--- src/rtl/enc_pkg.sv ---
// Shared definitions for the quadrature decoder: AB state encodings, direction
// codes, the INIT/RUN mode and the edge classifier used by the decode stage.
package enc_pkg;

  localparam logic [1:0] QS_00 = 2'b00;
  localparam logic [1:0] QS_10 = 2'b10;
  localparam logic [1:0] QS_11 = 2'b11;
  localparam logic [1:0] QS_01 = 2'b01;

  localparam logic DIR_A_LEAD = 1'b0;
  localparam logic DIR_B_LEAD = 1'b1;

  localparam logic [7:0] ERR_CNT_MAX = 8'd255;

  // Filter stability counter covers FILT_LEN up to 15.
  localparam int FILT_CNT_W = 4;
  // INIT counter covers FILT_LEN+2 up to 17 cycles.
  localparam int INIT_CNT_W = 5;

  typedef enum logic {
    INIT = 1'b0,
    RUN  = 1'b1
  } state_t;

  typedef enum logic [1:0] {
    MV_NONE    = 2'd0,
    MV_UP      = 2'd1,
    MV_DOWN    = 2'd2,
    MV_ILLEGAL = 2'd3
  } move_t;

  // Successor of an AB state when A leads B.
  function automatic logic [1:0] step_up(input logic [1:0] ab);
    logic [1:0] nxt;
    nxt = QS_00;
    case (ab)
      QS_00:   nxt = QS_10;
      QS_10:   nxt = QS_11;
      QS_11:   nxt = QS_01;
      default: nxt = QS_00;
    endcase
    return nxt;
  endfunction

  function automatic move_t classify(input logic [1:0] prev, input logic [1:0] cur);
    move_t mv;
    if (prev == cur)                mv = MV_NONE;
    else if (cur == step_up(prev))  mv = MV_UP;
    else if (prev == step_up(cur))  mv = MV_DOWN;
    else                            mv = MV_ILLEGAL;
    return mv;
  endfunction

endpackage

--- src/rtl/enc_glitch_filter.sv ---
// One encoder line: two-flop synchronizer followed by a stability filter that
// only adopts a new level after it has been seen for FILT_LEN consecutive clocks.
module enc_glitch_filter
  import enc_pkg::*;
#(
  parameter int FILT_LEN = 4
) (
  input  logic clk,
  input  logic reset,
  input  logic raw,
  input  logic init_load,
  output logic filt
);

  localparam logic [FILT_CNT_W-1:0] CNT_LAST = FILT_CNT_W'(FILT_LEN - 1);

  logic                  sync1;
  logic                  sync2;
  logic [FILT_CNT_W-1:0] cnt;

  // NOTE: state updates use <= so every flop samples pre-edge values; blocking
  // here would let sync2 see this cycle's sync1 and collapse the synchronizer.
  always_ff @(posedge clk or negedge reset) begin
    if (!reset) begin
      sync1 <= 1'b0;
      sync2 <= 1'b0;
      filt  <= 1'b0;
      cnt   <= '0;
    end else begin
      sync1 <= raw;
      sync2 <= sync1;
      if (init_load) begin
        // Track the line directly so power-up levels never look like an edge.
        filt <= sync2;
        cnt  <= '0;
      end else if (sync2 == filt) begin
        cnt <= '0;
      end else if (cnt == CNT_LAST) begin
        filt <= sync2;
        cnt  <= '0;
      end else begin
        cnt <= cnt + 1'b1;
      end
    end
  end

endmodule

--- src/rtl/enc_quad_decoder.sv ---
// Quadrature front end: filtered A/B, 4x decode into a position counter with
// preload, direction, per-edge tick and sticky illegal-transition/wrap flags.
module enc_quad_decoder
  import enc_pkg::*;
#(
  parameter int               FILT_LEN = 4,
  parameter int               CNT_W    = 24,
  parameter logic [CNT_W-1:0] PRELOAD  = 24'h800000
) (
  input  logic             clk,
  input  logic             reset,
  input  logic             a_raw,
  input  logic             b_raw,
  input  logic             preload_en,
  input  logic [CNT_W-1:0] preload_val,
  input  logic             clr_err,
  output logic             a_filt,
  output logic             b_filt,
  output logic             dir,
  output logic             tick,
  output logic [CNT_W-1:0] count,
  output logic             err,
  output logic [7:0]       err_cnt,
  output logic             ovf
);

  localparam logic [INIT_CNT_W-1:0] INIT_LAST = INIT_CNT_W'(FILT_LEN + 1);

  state_t                  state;
  logic [INIT_CNT_W-1:0]   init_cnt;
  logic                    init_load;
  logic [1:0]              prev_ab;
  logic [1:0]              cur_ab;
  move_t                   move;
  logic [CNT_W-1:0]        count_nxt;
  logic                    wrap;
  logic                    illegal;

  assign init_load = (state == INIT);
  assign cur_ab    = {a_filt, b_filt};
  assign illegal   = (move == MV_ILLEGAL);

  enc_glitch_filter #(.FILT_LEN(FILT_LEN)) u_filt_a (
    .clk       (clk),
    .reset     (reset),
    .raw       (a_raw),
    .init_load (init_load),
    .filt      (a_filt)
  );

  enc_glitch_filter #(.FILT_LEN(FILT_LEN)) u_filt_b (
    .clk       (clk),
    .reset     (reset),
    .raw       (b_raw),
    .init_load (init_load),
    .filt      (b_filt)
  );

  always_ff @(posedge clk or negedge reset) begin
    if (!reset) begin
      state    <= INIT;
      init_cnt <= '0;
    end else if (state == INIT) begin
      if (init_cnt == INIT_LAST) begin
        state    <= RUN;
        init_cnt <= '0;
      end else begin
        init_cnt <= init_cnt + 1'b1;
      end
    end
  end

  // NOTE: every signal driven here gets a default first, so no path can leave
  // one unassigned and infer a latch.
  always_comb begin
    move      = MV_NONE;
    count_nxt = count;
    wrap      = 1'b0;
    if (state == RUN) begin
      move = classify(prev_ab, cur_ab);
    end
    case (move)
      MV_UP: begin
        count_nxt = count + 1'b1;
        wrap      = &count;
      end
      MV_DOWN: begin
        count_nxt = count - 1'b1;
        wrap      = (count == '0);
      end
      default: ;
    endcase
  end

  always_ff @(posedge clk or negedge reset) begin
    if (!reset) begin
      prev_ab <= QS_00;
      tick    <= 1'b0;
      dir     <= DIR_A_LEAD;
      count   <= PRELOAD;
      err     <= 1'b0;
      err_cnt <= '0;
      ovf     <= 1'b0;
    end else begin
      prev_ab <= cur_ab;
      tick    <= (move == MV_UP) || (move == MV_DOWN);

      if (move == MV_UP)        dir <= DIR_A_LEAD;
      else if (move == MV_DOWN) dir <= DIR_B_LEAD;

      // A preload wins the count; a coincident edge still reports dir/tick.
      count <= preload_en ? preload_val : count_nxt;

      if (wrap && !preload_en) ovf <= 1'b1;
      else if (clr_err)        ovf <= 1'b0;

      if (illegal)      err <= 1'b1;
      else if (clr_err) err <= 1'b0;

      if (illegal && (err_cnt != ERR_CNT_MAX)) err_cnt <= err_cnt + 1'b1;
    end
  end

endmodule

--- config.mk ---
export PLATFORM = asap7
export DESIGN_NAME = enc_quad_decoder
export DESIGN_NICKNAME = d
export VERILOG_FILES = /design/src/rtl/enc_pkg.sv /design/src/rtl/enc_glitch_filter.sv /design/src/rtl/enc_quad_decoder.sv
export SDC_FILE = /design/constraint.sdc
export NUM_CORES = 1
export LEC_CHECK = 0
export ABC_AREA = 0
export BUFFER_PORTS_ARGS = -buffer_cell BUFx2_ASAP7_75t_R
export CAP_MARGIN = 20
export CORE_UTILIZATION = 45
export CORNER = TC
export DETAILED_ROUTE_END_ITERATION = 7
export PLACE_DENSITY = 0.78
export RECOVER_POWER = 25
export SYNTH_ARGS = -nofsm -noshare
export SYNTH_HDL_FRONTEND = slang
export SYNTH_HIERARCHICAL = 1
export SYNTH_MINIMUM_KEEP_SIZE = 0
export SYNTH_SLANG_ARGS = --single-unit
--- constraint.sdc ---
# times in ps, capacitances in fF
create_clock -name clk -period 1370 [get_ports clk]
set_input_delay 137 -clock clk [delete_from_list [all_inputs] [get_ports clk]]
set_output_delay 137 -clock clk [all_outputs]
set_load 10 [all_outputs]
--- asap7_excerpts/config.mk ---
# From asap7/config.mk (excerpt)
# A value set with ?= is a default, which the design's own settings replace.
export DONT_USE_CELLS          = *x1p*_ASAP7* *xp*_ASAP7*
export DONT_USE_CELLS          += SDF* ICG*
export IO_PLACER_H             ?= M4
export IO_PLACER_V             ?= M5
export MIN_ROUTING_LAYER       ?= M2
export MIN_CLK_ROUTING_LAYER   ?= M4
export MAX_ROUTING_LAYER       ?= M7
--- asap7_excerpts/tech.lef ---
# From asap7/lef/asap7_tech_1x_201209.lef (excerpt)
LAYER M2
  TYPE ROUTING ;
  DIRECTION HORIZONTAL ;
  WIDTH 0.018 ;
  PITCH 0.045 0.036 ;
END M2
LAYER M3
  TYPE ROUTING ;
  DIRECTION VERTICAL ;
  PITCH 0.036 ;
  WIDTH 0.018 ;
END M3
LAYER M4
  TYPE ROUTING ;
  DIRECTION HORIZONTAL ;
  PITCH 0.048 ;
  WIDTH 0.024 ;
END M4
LAYER M5
  TYPE ROUTING ;
  DIRECTION VERTICAL ;
  PITCH 0.048 ;
  WIDTH 0.024 ;
END M5
LAYER M6
  TYPE ROUTING ;
  DIRECTION HORIZONTAL ;
  PITCH 0.064 ;
  WIDTH 0.032 ;
END M6
LAYER M7
  TYPE ROUTING ;
  DIRECTION VERTICAL ;
  PITCH 0.064 ;
  WIDTH 0.032 ;
  TYPE ROUTING ;
  DIRECTION VERTICAL ;
END M7
# From asap7/lef/asap7sc7p5t_28_R_1x_220121a.lef (excerpt)
SITE asap7sc7p5t
  CLASS CORE ;
  SIZE 0.054 BY 0.270 ;
END asap7sc7p5t
--- asap7_excerpts/setRC.tcl ---
# From asap7/setRC.tcl (excerpt)
# kohm/um and fF/um, for estimates until the routed wires are extracted.
set_layer_rc -layer M2 -resistance 4.62311E-02 -capacitance 1.84542E-01
set_layer_rc -layer M3 -resistance 3.63251E-02 -capacitance 1.53955E-01
set_layer_rc -layer M4 -resistance 2.03083E-02 -capacitance 1.89434E-01
set_layer_rc -layer M5 -resistance 1.93005E-02 -capacitance 1.71593E-01
set_layer_rc -layer M6 -resistance 1.18619E-02 -capacitance 1.76146E-01
set_layer_rc -layer M7 -resistance 1.25311E-02 -capacitance 1.47030E-01
set_wire_rc -signal -resistance 3.23151E-02 -capacitance 1.73323E-01
set_wire_rc -clock -resistance 5.13971E-02 -capacitance 1.44549E-01
--- asap7_excerpts/cells.lib ---
/* An excerpt, not the whole library; the values are those that the flow read. It holds, for a
   selection of cell families, the type with the most total area after synthesis (run 1). Some cells
   of the worst setup path after layout (run 1) are included. Some of that path's arcs have their
   delay table, with only the index points near the path's slews and loads. Further tables are
   examples, with their first few index points only. Units and nominal conditions, the same in each
   file, are given once. Everything else is left out. */
/* asap7/lib/NLDM/asap7sc7p5t_AO_RVT_TT_nldm_211120.lib.gz */
library (asap7sc7p5t_AO_RVT_TT_nldm_211120) {
  delay_model : table_lookup;
  capacitive_load_unit (1,ff);
  leakage_power_unit : "1pW";
  time_unit : "1ps";
  voltage_unit : "1V";
  nom_temperature : 25;
  nom_voltage : 0.7;
  operating_conditions (PVT_0P7V_25C) {
    process : 1;
    temperature : 25;
    voltage : 0.7;
  }
  cell (AO21x1_ASAP7_75t_R) {
    area : 0.08748;
    leakage_power () {
      value : 121.333;
    }
    pin (Y) {
      direction : output;
      function : "(A1 * A2) + (B)";
    }
    pin (A1) {
      direction : input;
      capacitance : 0.556025;
    }
    pin (A2) {
      direction : input;
      capacitance : 0.57002;
    }
    pin (B) {
      direction : input;
      capacitance : 0.570737;
    }
  }
}
/* asap7/lib/NLDM/asap7sc7p5t_INVBUF_RVT_TT_nldm_220122.lib.gz */
library (asap7sc7p5t_INVBUF_RVT_TT_nldm_211120) {
  lu_table_template (delay_template_7x7_x1) {
    variable_1 : input_net_transition;
    variable_2 : total_output_net_capacitance;
  }
  cell (INVx1_ASAP7_75t_R) {
    area : 0.04374;
    leakage_power () {
      value : 51.1588;
    }
    pin (Y) {
      direction : output;
      function : "!A";
    }
    pin (A) {
      direction : input;
      capacitance : 0.619928;
    }
  }
  cell (INVx4_ASAP7_75t_R) {
    area : 0.08748;
    pin (Y) {
      direction : output;
      function : "!A";
      timing () {
        related_pin : "A";
        timing_sense : negative_unate;
        timing_type : combinational;
        cell_rise (delay_template_7x7_x1) {
          index_1 ("80, 160");
          index_2 ("23.04, 46.08, 92.16");
          values ( \
            "54.0581, 77.8081, 123.72", \
            "74.2495, 105.985, 154.366" \
          );
        }
      }
    }
    pin (A) {
      direction : input;
      capacitance : 2.33645;
    }
  }
}
/* asap7/lib/NLDM/asap7sc7p5t_OA_RVT_TT_nldm_211120.lib.gz */
library (asap7sc7p5t_OA_RVT_TT_nldm_211120) {
  lu_table_template (delay_template_7x7_x1) {
    variable_1 : input_net_transition;
    variable_2 : total_output_net_capacitance;
  }
  cell (OA21x2_ASAP7_75t_R) {
    area : 0.10206;
    pin (Y) {
      direction : output;
      function : "(A1 * B) + (A2 * B)";
      timing () {
        related_pin : "A2";
        timing_sense : positive_unate;
        timing_type : combinational;
        cell_rise (delay_template_7x7_x1) {
          index_1 ("10, 20");
          index_2 ("1.44, 2.88");
          values ( \
            "21.9589, 25.6327", \
            "25.0815, 28.7889" \
          );
        }
      }
    }
    pin (A1) {
      direction : input;
      capacitance : 0.554684;
    }
    pin (A2) {
      direction : input;
      capacitance : 0.584891;
    }
    pin (B) {
      direction : input;
      capacitance : 0.572654;
    }
  }
}
/* asap7/lib/NLDM/asap7sc7p5t_SEQ_RVT_TT_nldm_220123.lib */
library (asap7sc7p5t_SEQ_RVT_TT_nldm_220123) {
  power_lut_template (passive_power_template_7x1) {
    variable_1 : input_transition_time;
  }
  cell (DFFASRHQNx1_ASAP7_75t_R) {
    area : 0.37908;
    leakage_power () {
      value : 288.555;
    }
    pin (QN) {
      direction : output;
      function : "IQN";
    }
    pin (CLK) {
      direction : input;
      capacitance : 0.462899;
      internal_power () {
        when : "(!D * !RESETN * !SETN * !QN)";
        rise_power (passive_power_template_7x1) {
          index_1 ("5, 10, 20");
          values ( \
            "0.267014, 0.264108, 0.259228" \
          );
        }
      }
    }
    pin (D) {
      direction : input;
      capacitance : 0.561679;
    }
    pin (RESETN) {
      direction : input;
      capacitance : 0.73979;
    }
    pin (SETN) {
      direction : input;
      capacitance : 1.07945;
    }
    ff (IQN,IQNN) {
      clear : "!SETN";
      clocked_on : "CLK";
      next_state : "!D";
      preset : "!RESETN";
    }
  }
}
/* asap7/lib/NLDM/asap7sc7p5t_SIMPLE_RVT_TT_nldm_211120.lib.gz */
library (asap7sc7p5t_SIMPLE_RVT_TT_nldm_211120) {
  lu_table_template (delay_template_7x7_x1) {
    variable_1 : input_net_transition;
    variable_2 : total_output_net_capacitance;
  }
  cell (AND2x2_ASAP7_75t_R) {
    area : 0.08748;
    leakage_power () {
      value : 149.786;
    }
    pin (Y) {
      direction : output;
      function : "(A * B)";
    }
    pin (A) {
      direction : input;
      capacitance : 0.483326;
    }
    pin (B) {
      direction : input;
      capacitance : 0.526322;
    }
  }
  cell (AND5x1_ASAP7_75t_R) {
    area : 0.11664;
    pin (Y) {
      direction : output;
      function : "(A * B * C * D * E)";
      timing () {
        related_pin : "D";
        timing_sense : positive_unate;
        timing_type : combinational;
        cell_rise (delay_template_7x7_x1) {
          index_1 ("20, 40, 80");
          index_2 ("5.76, 11.52, 23.04");
          values ( \
            "63.0427, 86.5839, 132.24", \
            "66.12, 89.6583, 135.326", \
            "71.088, 94.7693, 140.462" \
          );
        }
      }
    }
    pin (A) {
      direction : input;
      capacitance : 0.515454;
    }
    pin (B) {
      direction : input;
      capacitance : 0.467662;
    }
    pin (C) {
      direction : input;
      capacitance : 0.466734;
    }
    pin (D) {
      direction : input;
      capacitance : 0.468173;
    }
    pin (E) {
      direction : input;
      capacitance : 0.505024;
    }
  }
  cell (NAND2x1_ASAP7_75t_R) {
    area : 0.08748;
    pin (Y) {
      direction : output;
      function : "(!A) + (!B)";
      timing () {
        related_pin : "B";
        timing_sense : negative_unate;
        timing_type : combinational;
        cell_rise (delay_template_7x7_x1) {
          index_1 ("20, 40, 80");
          index_2 ("0.72, 1.44, 2.88");
          values ( \
            "13.3084, 16.7799, 22.6515", \
            "17.7759, 22.5123, 29.8862", \
            "24.1527, 30.6965, 40.686" \
          );
        }
      }
    }
    pin (A) {
      direction : input;
      capacitance : 0.990183;
    }
    pin (B) {
      direction : input;
      capacitance : 0.990331;
    }
  }
  cell (XNOR2x2_ASAP7_75t_R) {
    area : 0.16038;
    leakage_power () {
      value : 236.537;
    }
    pin (Y) {
      direction : output;
      function : "(A * B) + (!A * !B)";
    }
    pin (A) {
      direction : input;
      capacitance : 0.972655;
    }
    pin (B) {
      direction : input;
      capacitance : 0.940348;
    }
  }
}
# After elaboration in Yosys (flattened, before gate mapping)
# Cells that the tools add are included.
# totals
elab_cells,91
output_inout_bits,38
register_bits,58
# classes
n_mux,34
eq_ne,20
reduce_logical,14
add_sub_neg,6
# op_table
op,n
$pmux 24 s2,1
$add 24x1->24 const B,1
$logic_not 24->1,1
$mux 24,1
$mux 4,6
$reduce_and 24->1,1
$sub 24x1->24 const B,1
$mux 2,8
$mux 1,14
$eq 2x2->1 const B,6
$pmux 2 s3,2
$add 4x1->4 const B,2
$add 8x1->8 const B,1
$eq 4x2->1 const B,2
$ne 8x8->1 const B,1
$eq 2x2->1,3
$reduce_bool 2->1,3
$add 5x1->5 const B,1
$eq 5x3->1 const B,1
$mux 5,1
$logic_not 2->1,2
$ne 2x1->1 const B,2
$ne 2x2->1 const B,2
$reduce_and 2->1,2
other kinds (7),9

# Depth between registers and ports, before layout
# Gate-level depths: netlist (run 1).
# logic_depth
depth_word,17
depth_mapped,15
depth_no_buf,13

# Cells and area by module
# Netlist (run 1), hierarchy kept.
# by_module_without_submodules
module,n_inst,seq_area_each_um2,area_each_um2,cells_per_inst
enc_quad_decoder,1,16.680,54.719,421
enc_glitch_filter,2,2.654,4.666,27

# Least setup slack after synthesis (run 1)
# No wires, ideal clock.
# synth_timing
kind,flip-flop to flip-flop
startpoint,reg u_filt_a.filt
endpoint,reg count[20]
setup_slack_ps,781.0
path_stages_with_launch,16
setup_time_ps,18.8
period_less_slack_ps,589.0
arrival_time_ps,570.2
path_buffers,2
cell_sequence,DFFASRHQNx1 INVx1 XNOR2x1 OR3x2 INVx4 BUFx12f BUFx4f FAx1 OR2x2 OA33x2 OA33x2 NAND2x1 AND5x1 OA21x2 XNOR2x1 AO21x2
# synth_between
elab_chain_len,13
elab_cells_between_ends,19
cone_classes,7 x eq/ne; 10 x mux; 2 x reduce/logical
# synth_rtl
item,line,source
from (decl),enc_glitch_filter.sv:12,output logic filt
from (signal assigned),enc_glitch_filter.sv:34,filt <= sync2;
from (signal assigned),enc_glitch_filter.sv:39,filt <= sync2;
$eq 2x2->1 / $logic_not 2->1 (equally long branches),enc_pkg.sv:36,case (ab)
$pmux 2 s3,enc_pkg.sv:36,
$mux 2,enc_pkg.sv:48,else if (cur == step_up(prev)) mv = MV_UP;
$mux 2,enc_pkg.sv:47,if (prev == cur) mv = MV_NONE;
$mux 2,enc_quad_decoder.sv:79,if (state == RUN) begin
$eq 2x2->1,enc_pkg.sv:49,else if (prev == step_up(cur)) mv = MV_DOWN;
$mux 1,enc_pkg.sv:49,
$mux 2,enc_pkg.sv:48,
$mux 2 *,enc_pkg.sv:47,
$mux 2 *,enc_quad_decoder.sv:79,
$eq 2x2->1 / $eq 2x1->1 (equally long branches),enc_quad_decoder.sv:82,case (move)
$pmux 24 s2,enc_quad_decoder.sv:82,
$mux 24,enc_quad_decoder.sv:112,count <= preload_en ? preload_val : count_nxt;
to (signal assigned),enc_quad_decoder.sv:112,
to (decl),enc_quad_decoder.sv:21,"output logic [CNT_W-1:0] count,"
# Mark *: on every way between the ends. The rest lies on a longest branch, timed or not. The select of a mux whose other input is x is not followed.
# A chain may end at the register's enable or synchronous reset.

# Worst setup path in the final report (run 1)
# layout_timing
startpoint,reg state
endpoint,reg count[20]
# layout_between
elab_chain_len,4
elab_cells_between_ends,6
cone_classes,2 x eq/ne; 3 x mux; 1 x reduce/logical
# layout_rtl
item,line,source
from (decl),enc_quad_decoder.sv:29,state_t state;
from (signal assigned),enc_quad_decoder.sv:61,state <= INIT;
from (signal assigned),enc_quad_decoder.sv:65,state <= RUN;
$mux 2 *,enc_quad_decoder.sv:79,
$eq 2x2->1 / $eq 2x1->1 (equally long branches),enc_quad_decoder.sv:82,
$pmux 24 s2,enc_quad_decoder.sv:82,
$mux 24,enc_quad_decoder.sv:112,
# Mark *: on every way between the ends. The rest lies on a longest branch, timed or not.

# The excerpt's cells in the synthesized netlist (run 1)
# synth_cells_by_type
cell_type,n,area_um2
DFFASRHQNx1,58,21.987
XNOR2x2,33,5.293
AND2x2,40,3.499
AO21x1,34,2.974
INVx1,56,2.449
OA21x2,15,1.531
NAND2x1,16,1.400
AND5x1,4,0.467
INVx4,1,0.087
other types (35),218,24.363
total,475,64.050

# Worst setup path after layout (run 1), arc by arc
# With extracted wires. A load is pins plus wire; the timer also models wire resistance, so a delay can differ from the table's value at that load.
# layout_path_start
kind,flip-flop to flip-flop
launch_clk_at_ps,63.0
# layout_arcs
cell_type,pins,edges,wire_delay_in_ps,input_transition_ps,fanout,output_load_fF,arc_delay_ps,out_arrival_ps
DFFASRHQNx1,CLK->QN,rise->fall,0.0,21.9,23,18.59,130.1,193.1
OR3x2,A->Y,fall->fall,3.1,147.3,31,29.26,114.4,310.6
INVx4,A->Y,fall->rise,7.1,119.4,35,28.54,68.1,385.8
FAx1,CI->CON,rise->fall,3.0,94.4,5,3.97,60.2,449.0
OR2x2,B->Y,fall->fall,0.4,76.6,3,2.01,42.3,491.7
OA33x2,B2->Y,fall->fall,0.1,15.3,2,1.84,40.3,532.2
OA33x2,B2->Y,fall->fall,0.2,20.7,2,1.96,41.9,574.2
NAND2x1,B->Y,fall->rise,0.2,21.7,2,1.78,18.6,593.0
AND5x1,D->Y,rise->rise,0.2,23.5,1,0.64,42.7,635.8
OA21x2,A2->Y,rise->rise,0.0,18.2,1,1.56,24.8,660.6
XNOR2x1,B->Y,rise->rise,0.1,15.6,1,0.68,21.7,682.4
AO21x2,A2->Y,rise->rise,0.1,25.0,1,0.82,24.6,707.1
# layout_path_end
arrival_time_ps,707.2
t_required_ps,1415.7
setup_slack_ps,708.5

==> results of run 1 <==
-- critical path: stages (launching register included) --
cell and delay [ps]:
DFFASRHQNx1 130, OR3x2 114, INVx4 68, FAx1 60, OR2x2 42, OA33x2 40
OA33x2 42, NAND2x1 19, AND5x1 43, OA21x2 25, XNOR2x1 22, AO21x2 25
-- final cells by class --
type                    count  area (um^2)  area share [%]
clock buffers              11         1.30            1.78
clock inverters             5        0.437           0.601
inverters                  58         2.60            3.56
multi-input cells         325         36.5            50.1
flip-flops and latches     58         22.0            30.2
well taps                  86         2.51            3.44
tie cells                  58         2.54            3.48
repair buffers             68         4.96            6.81
-- sequential cells by signal, indices dropped and copies added, names as in the netlist --
| signal | cells |
|---|---|
| u_filt_a/sync1 | 1 |
| err_cnt | 8 |
| u_filt_b/cnt | 4 |
| state | 1 |
| u_filt_a/cnt | 4 |
| init_cnt | 5 |
| u_filt_a/filt | 1 |
| prev_ab | 2 |
| ovf | 1 |
| err | 1 |
| tick | 1 |
| dir | 1 |
| u_filt_a/sync2 | 1 |
| u_filt_b/sync2 | 1 |
| count | 24 |
| u_filt_b/sync1 | 1 |
| u_filt_b/filt | 1 |
-- power breakdown --
group / switching, mW / total (mW) / internal [mW]
combinational: 0.166 / 0.293 / 0.127
clock: 0.0205 / 0.0395 / 0.0190
sequential: 0.0314 / 0.0963 / 0.0648
total: 0.218 / 0.429 / 0.211
-- final timing paths --
| check | startpoint | to | slack (ps) | depth (start not counted) |
|---|---|---|---|---|
| max reg2reg | state | count[20] | 709 | 11 |
| max | state | count[20] | 709 | 11 |
| min reg2reg | u_filt_b/sync1 | u_filt_b/sync2 | 45 | 1 |
| max in group asynchronous | reset | count[23] | 1132 | 2 |
| min in group asynchronous | reset | count[15] | 138 | 2 |
| min | u_filt_b/sync1 | u_filt_b/sync2 | 45 | 1 |
-- logic make-up (layout without fill, tap and decap cells) --
group / after synthesis / after routing / synth area share (%)
and+or+nand+nor: 175 / 175 / 25.9
DFF: 58 / 58 / 34.3
adders and majority gates: 1 / 1 / 0.319
AOI/OAI and AO/OA: 100 / 100 / 18.3
buffers and inverters: 89 / 142 / 8.49
xor gates and xnor gates: 49 / 49 / 12.5
other: 3 / 58 / 0.205
-- layout by cell type, fill, tap and decap left out, types with 2 or more instances in the layout --
cell / count
BUFx4: 9
AND3x1: 15
OA21x2: 15
OR5x1: 11
AND4x1: 20
AOI21x1: 7
OR3x1: 16
AO21x2: 3
AO21x1: 34
AOI211x1: 2
AND2x4: 2
AND5x1: 4
INVx1: 56
AOI22x1: 3
TIEHIx1: 58
OA33x2: 3
OR4x1: 19
AO31x2: 5
INVx4: 4
OAI21x1: 14
AND4x2: 3
OR2x2: 6
OAI22x1: 2
NAND2x1: 16
NOR2x1: 20
XOR2x2: 8
AO222x2: 2
OR4x2: 2
OA211x2: 6
BUFx2: 68
DFFASRHQNx1: 58
AND2x2: 40
XNOR2x2: 33
XNOR2x1: 8
-- routing by layer --
layer | wire length [um] | share of wire (%) | vias to the layer above
M1 | - | - | 1772
M2 | 463 | 34 | 2576
M3 | 694 | 51 | 382
M4 | 153 | 11 | 56
M5 | 49 | 3.6 | 0
M6 | 0 | 0 | 0
M7 | 0 | 0 | -
==> qor.yml, run 1 <==
synth_top_cell_by_area: "DFFASRHQNx1"
cts_tree: "done"
fin_total_pwr_mw: 0.429
utilization_pct: 52.8
fin_crit_sh_pct: 48.3
die_y_um: 13.9
area_growth_pct: 13.7
critPathMaxFanout: 35
hold_class: "reg -> reg"
synthesis.instances: 475
ir_worst_vdd_mv: 2.11
globalRoutem2Util_pct: 19.1
cts_resized: 0
post-cts-setup-buffers: 0
final_nets: 609
ant_nets: 0
n_antenna_cell: 0
wirelength_um: 1360
nFillCells: 709
grt.total_usage_pct: 8.75
wire_per_inst_um: 2.03
cts_sinks: 58
relSlewSlack_pct: 15.5
finalInstanceArea_um2: 72.8
setup_ws_ps: 709
synth_area_um2: 64.1
power_density_nw_per_um2: 5890
status: "completed"
ios: 68
cp-end-kind: "flop"
die_w_um: 13.9
dieArea_um2: 194
worst_slew_pin_slew_ps: 270
yosys.cell_types.count: 44
clk_path_buf_depth: 2
cp.required_ps: 1416
clk_latency_ps: 63
grt_max_degree: 59
via_per_inst: 7.15
drt-initial-drc-count: 84
grt.busiest_layer: "M2"
cts_root_buf: "BUFx4"
drv_cap: 0
dpl_cell_area_um2: 71.1
gp_congestion: 0.615
startpoint_type: "flop"
setup_violations: 0
arrival_ps: 707
layout-drive-gt1-share_pct: 37.4
ys_ff_latch: 58
cts_hold_buf: 0
p_leak_nw: 50.7
drv_slew: 0
instances_no_fill: 669
htreeDepth: 3
synth_ff_type: "DFFASRHQNx1"
ys_top_cells_by_count: "58 x DFFASRHQNx1, 56 x INVx1, 40 x AND2x2"
hold_viol_final: 0
grt_use_m4_pct: 2.65
finalSetupTns_ps: 0
initial_core_util_pct: 46.4
avgSynthCellArea_um2: 0.135
vias: 4786
core_area_um2: 138
grt_pass1_vias: 4466
clkTransAtPathRegs_ps: 22
synthTopCellsByArea: "DFFASRHQNx1 34%, XNOR2x2 8.3%, AND2x2 5.5%"
grt_setup_unrepaired: "no"
rows: 43
synth_most_common_cell: "DFFASRHQNx1"
clock.fmax_mhz: 1510
synth_top_area_share_pct: 34.3
drcViolationCount: 0
hold_ws_ps: 45.0
crit_type: "reg -> reg"
gr-total-overflow: 0
grt_pass1_wl_um: 2190
dp_hpwl_um: 980
gr-usage-m3_pct: 17.9
period_needed_ps: 661
numCtsBuffers: 9
pre_cts_ws_ps: 725
drt_pass1_iterations: 4
ys_seq_area_share_pct: 34.3
dp.cells: 653
io_buffer_count: 67
worst_clock_skew_ps: 3.72
async_flop_share_pct: 100
synth_warnings: 34
(Power assumes the default switching activity.)
==> run 2, diff against run 1 <==
==> constraint.sdc (replaced) <==
# times in ps, capacitances in fF
create_clock -name clk -period 694 [get_ports clk]
set_input_delay 69.4 -clock clk [delete_from_list [all_inputs] [get_ports clk]]
set_output_delay 69.4 -clock clk [all_outputs]
set_load 10 [all_outputs]
==> run 2 against run 1 <==
  * Combinational power is 98% higher
  * Global-route usage hardly changed
  * Sequential power is 97% higher
  * Design area is 0.34% higher
  * Wire length is 0.66% higher
  * First-iteration DRC count is 82% higher
  * Cell count is 0.30% higher
  * Core utilization is 0.18 points higher
  * Sequential share of layout area is 0.10 points lower
  * Register-to-register slack worse by 580 ps
  * Clock-buffer cell count is 2 higher
  * Worst setup slack worse by 580 ps
  * Critical endpoint unchanged
==> qor.yml, run 2 (synthesized netlist as in run 1, its figures left out) <==
die_w_um: 13.9
m4RoutedLength_um: 152
grt_setup_unrepaired: "no"
dieArea_um2: 194
clk_latency_ps: 63
power_density_nw_per_um2: 11700
clkTransAtPathRegs_ps: 22
cp.required_ps: 739
hold_class: "in -> reg"
top_register: "count"
dpl_cell_area_um2: 71.3
relSlewSlack_pct: 42.0
fin_crit_sh_pct: 81.3
final_nets: 611
wire_per_inst_um: 2.04
route.m3.wl_um: 692
vias: 4803
crit_buf_inv: 2
reg2reg_to: "count[20]"
cp-end-kind: "flop"
critPathMaxFanout: 35
final_common_cell: "BUFx2"
r2r_setup_slack_ps: 130
wirelength_um: 1370
numCtsBuffers: 9
reg2reg_depth: 13
hold_viol_final: 0
core_area_um2: 138
whs_path_depth: 1
hold_start: "b_raw"
via_per_inst: 7.16
htreeDepth: 3
drv_slew: 0
worst_clock_skew_ps: 4.13
finalInstanceArea_um2: 73.1
fin_total_pwr_mw: 0.852
cts_tree: "done"
cts_root_buf: "BUFx4"
layout-drive-gt1-share_pct: 37.6
ios: 68
clk_path_buf_depth: 2
drt_pass1_iterations: 4
reg.largest.list: "count (24), err_cnt (8), init_cnt (5)"
worst_slew_pin_slew_ps: 186
setup_violations: 0
io_buffer_count: 67
drv_cap: 0
cp_slowest_stage_delay_ps: 67
largest_register_ffs: 24
period_needed_ps: 564
grt.total_usage_pct: 8.73
final_cell_mix: "69 x BUFx2, 58 x DFFASRHQNx1, 58 x TIEHIx1"
hold_ws_ps: 7.30
utilization_pct: 53.0
gp_congestion: 0.606
finalSetupTns_ps: 0
cts_sinks: 58
gr-total-overflow: 0
n_antenna_cell: 0
wl_m2_um: 480
status: "completed"
grt_pass1_wl_um: 2180
startpoint_type: "flop"
crit_type: "reg -> reg"
grt_pass1_vias: 4387
grt_max_degree: 37
arrival_ps: 609
ant_nets: 0
critical_path.cell_chain: "INVx1 -> XNOR2x1 -> OR3x2 -> INVx4 -> FAx1 -> OR2x2 -> OA33x2 -> OA33x2 -> NAND2x1 -> AND5x1 -> OA21x2 -> XNOR2x1 -> AO21x2"
area_growth_pct: 14.1
drt-initial-drc-count: 153
rr_startpoint: "u_filt_a/filt"
cts_hold_buf: 0
cts_resized: 0
hold_end: "u_filt_b/sync1"
die_y_um: 13.9
initial_core_util_pct: 46.4
cpMaxStageDelayCell: "DFFASRHQNx1"
post-cts-setup-buffers: 0
p_leak_nw: 51.1
clock.fmax_mhz: 1770
rows: 43
dp_hpwl_um: 986
drcViolationCount: 0
ir_worst_vdd_mv: 3.71
cp_top_family: "simple AND/OR/NAND/NOR gates"
-- run 2: metrics by stage --
| step | std cells | setup slack (ps) |
|---|---|---|
| global placement | 655 | 150 |
| CTS | 671 | 136 |
| detailed placement | 655 | 140 |
| floorplan | 530 | 105 |
| global route | 671 | 117 |
| finish | 671 | 130 |
-- run 2: worst max-delay path by stage --
stage,start,cells after the start,to
after floorplan,u_filt_a/filt,15,count[20]
after global placement,u_filt_a/filt,13,count[20]
after detailed placement,u_filt_a/filt,13,count[20]
after CTS,u_filt_a/filt,13,count[20]
after global routing,u_filt_a/filt,13,count[14]
final,u_filt_a/filt,13,count[20]
-- run 2: power by group --
group | switching, mW | internal, mW | total (mW)
registers | 0.0617 | 0.128 | 0.190
clock network | 0.0392 | 0.0432 | 0.0824
logic | 0.328 | 0.252 | 0.580
total | 0.429 | 0.423 | 0.852
-- run 2: worst register-to-register path, stage by stage (launching register included) --
cell	delay (ps)
DFFASRHQNx1	67
INVx1	33
XNOR2x1	48
OR3x2	49
INVx4	36
FAx1	58
OR2x2	42
OA33x2	41
OA33x2	42
NAND2x1	18
AND5x1	43
OA21x2	25
XNOR2x1	22
AO21x2	24
-- run 2: layout make-up --
type,count,area [um^2]
tap,86,2.51
clock buffer,13,1.57
fill,711,64.9
inverter,58,2.60
clock inverter,3,0.233
tie,58,2.54
timing repair buffer,70,5.13
sequential,58,22.0
multi-input combinational,325,36.5
-- run 2: metal layers --
layer,track usage [%],vias up,part of all wire (%)
M1,-,1776,-
M2,19.7,2649,35
M3,17.4,321,51
M4,2.83,57,11
M5,2.76,0,3.2
M6,0,0,0
M7,0,-,0
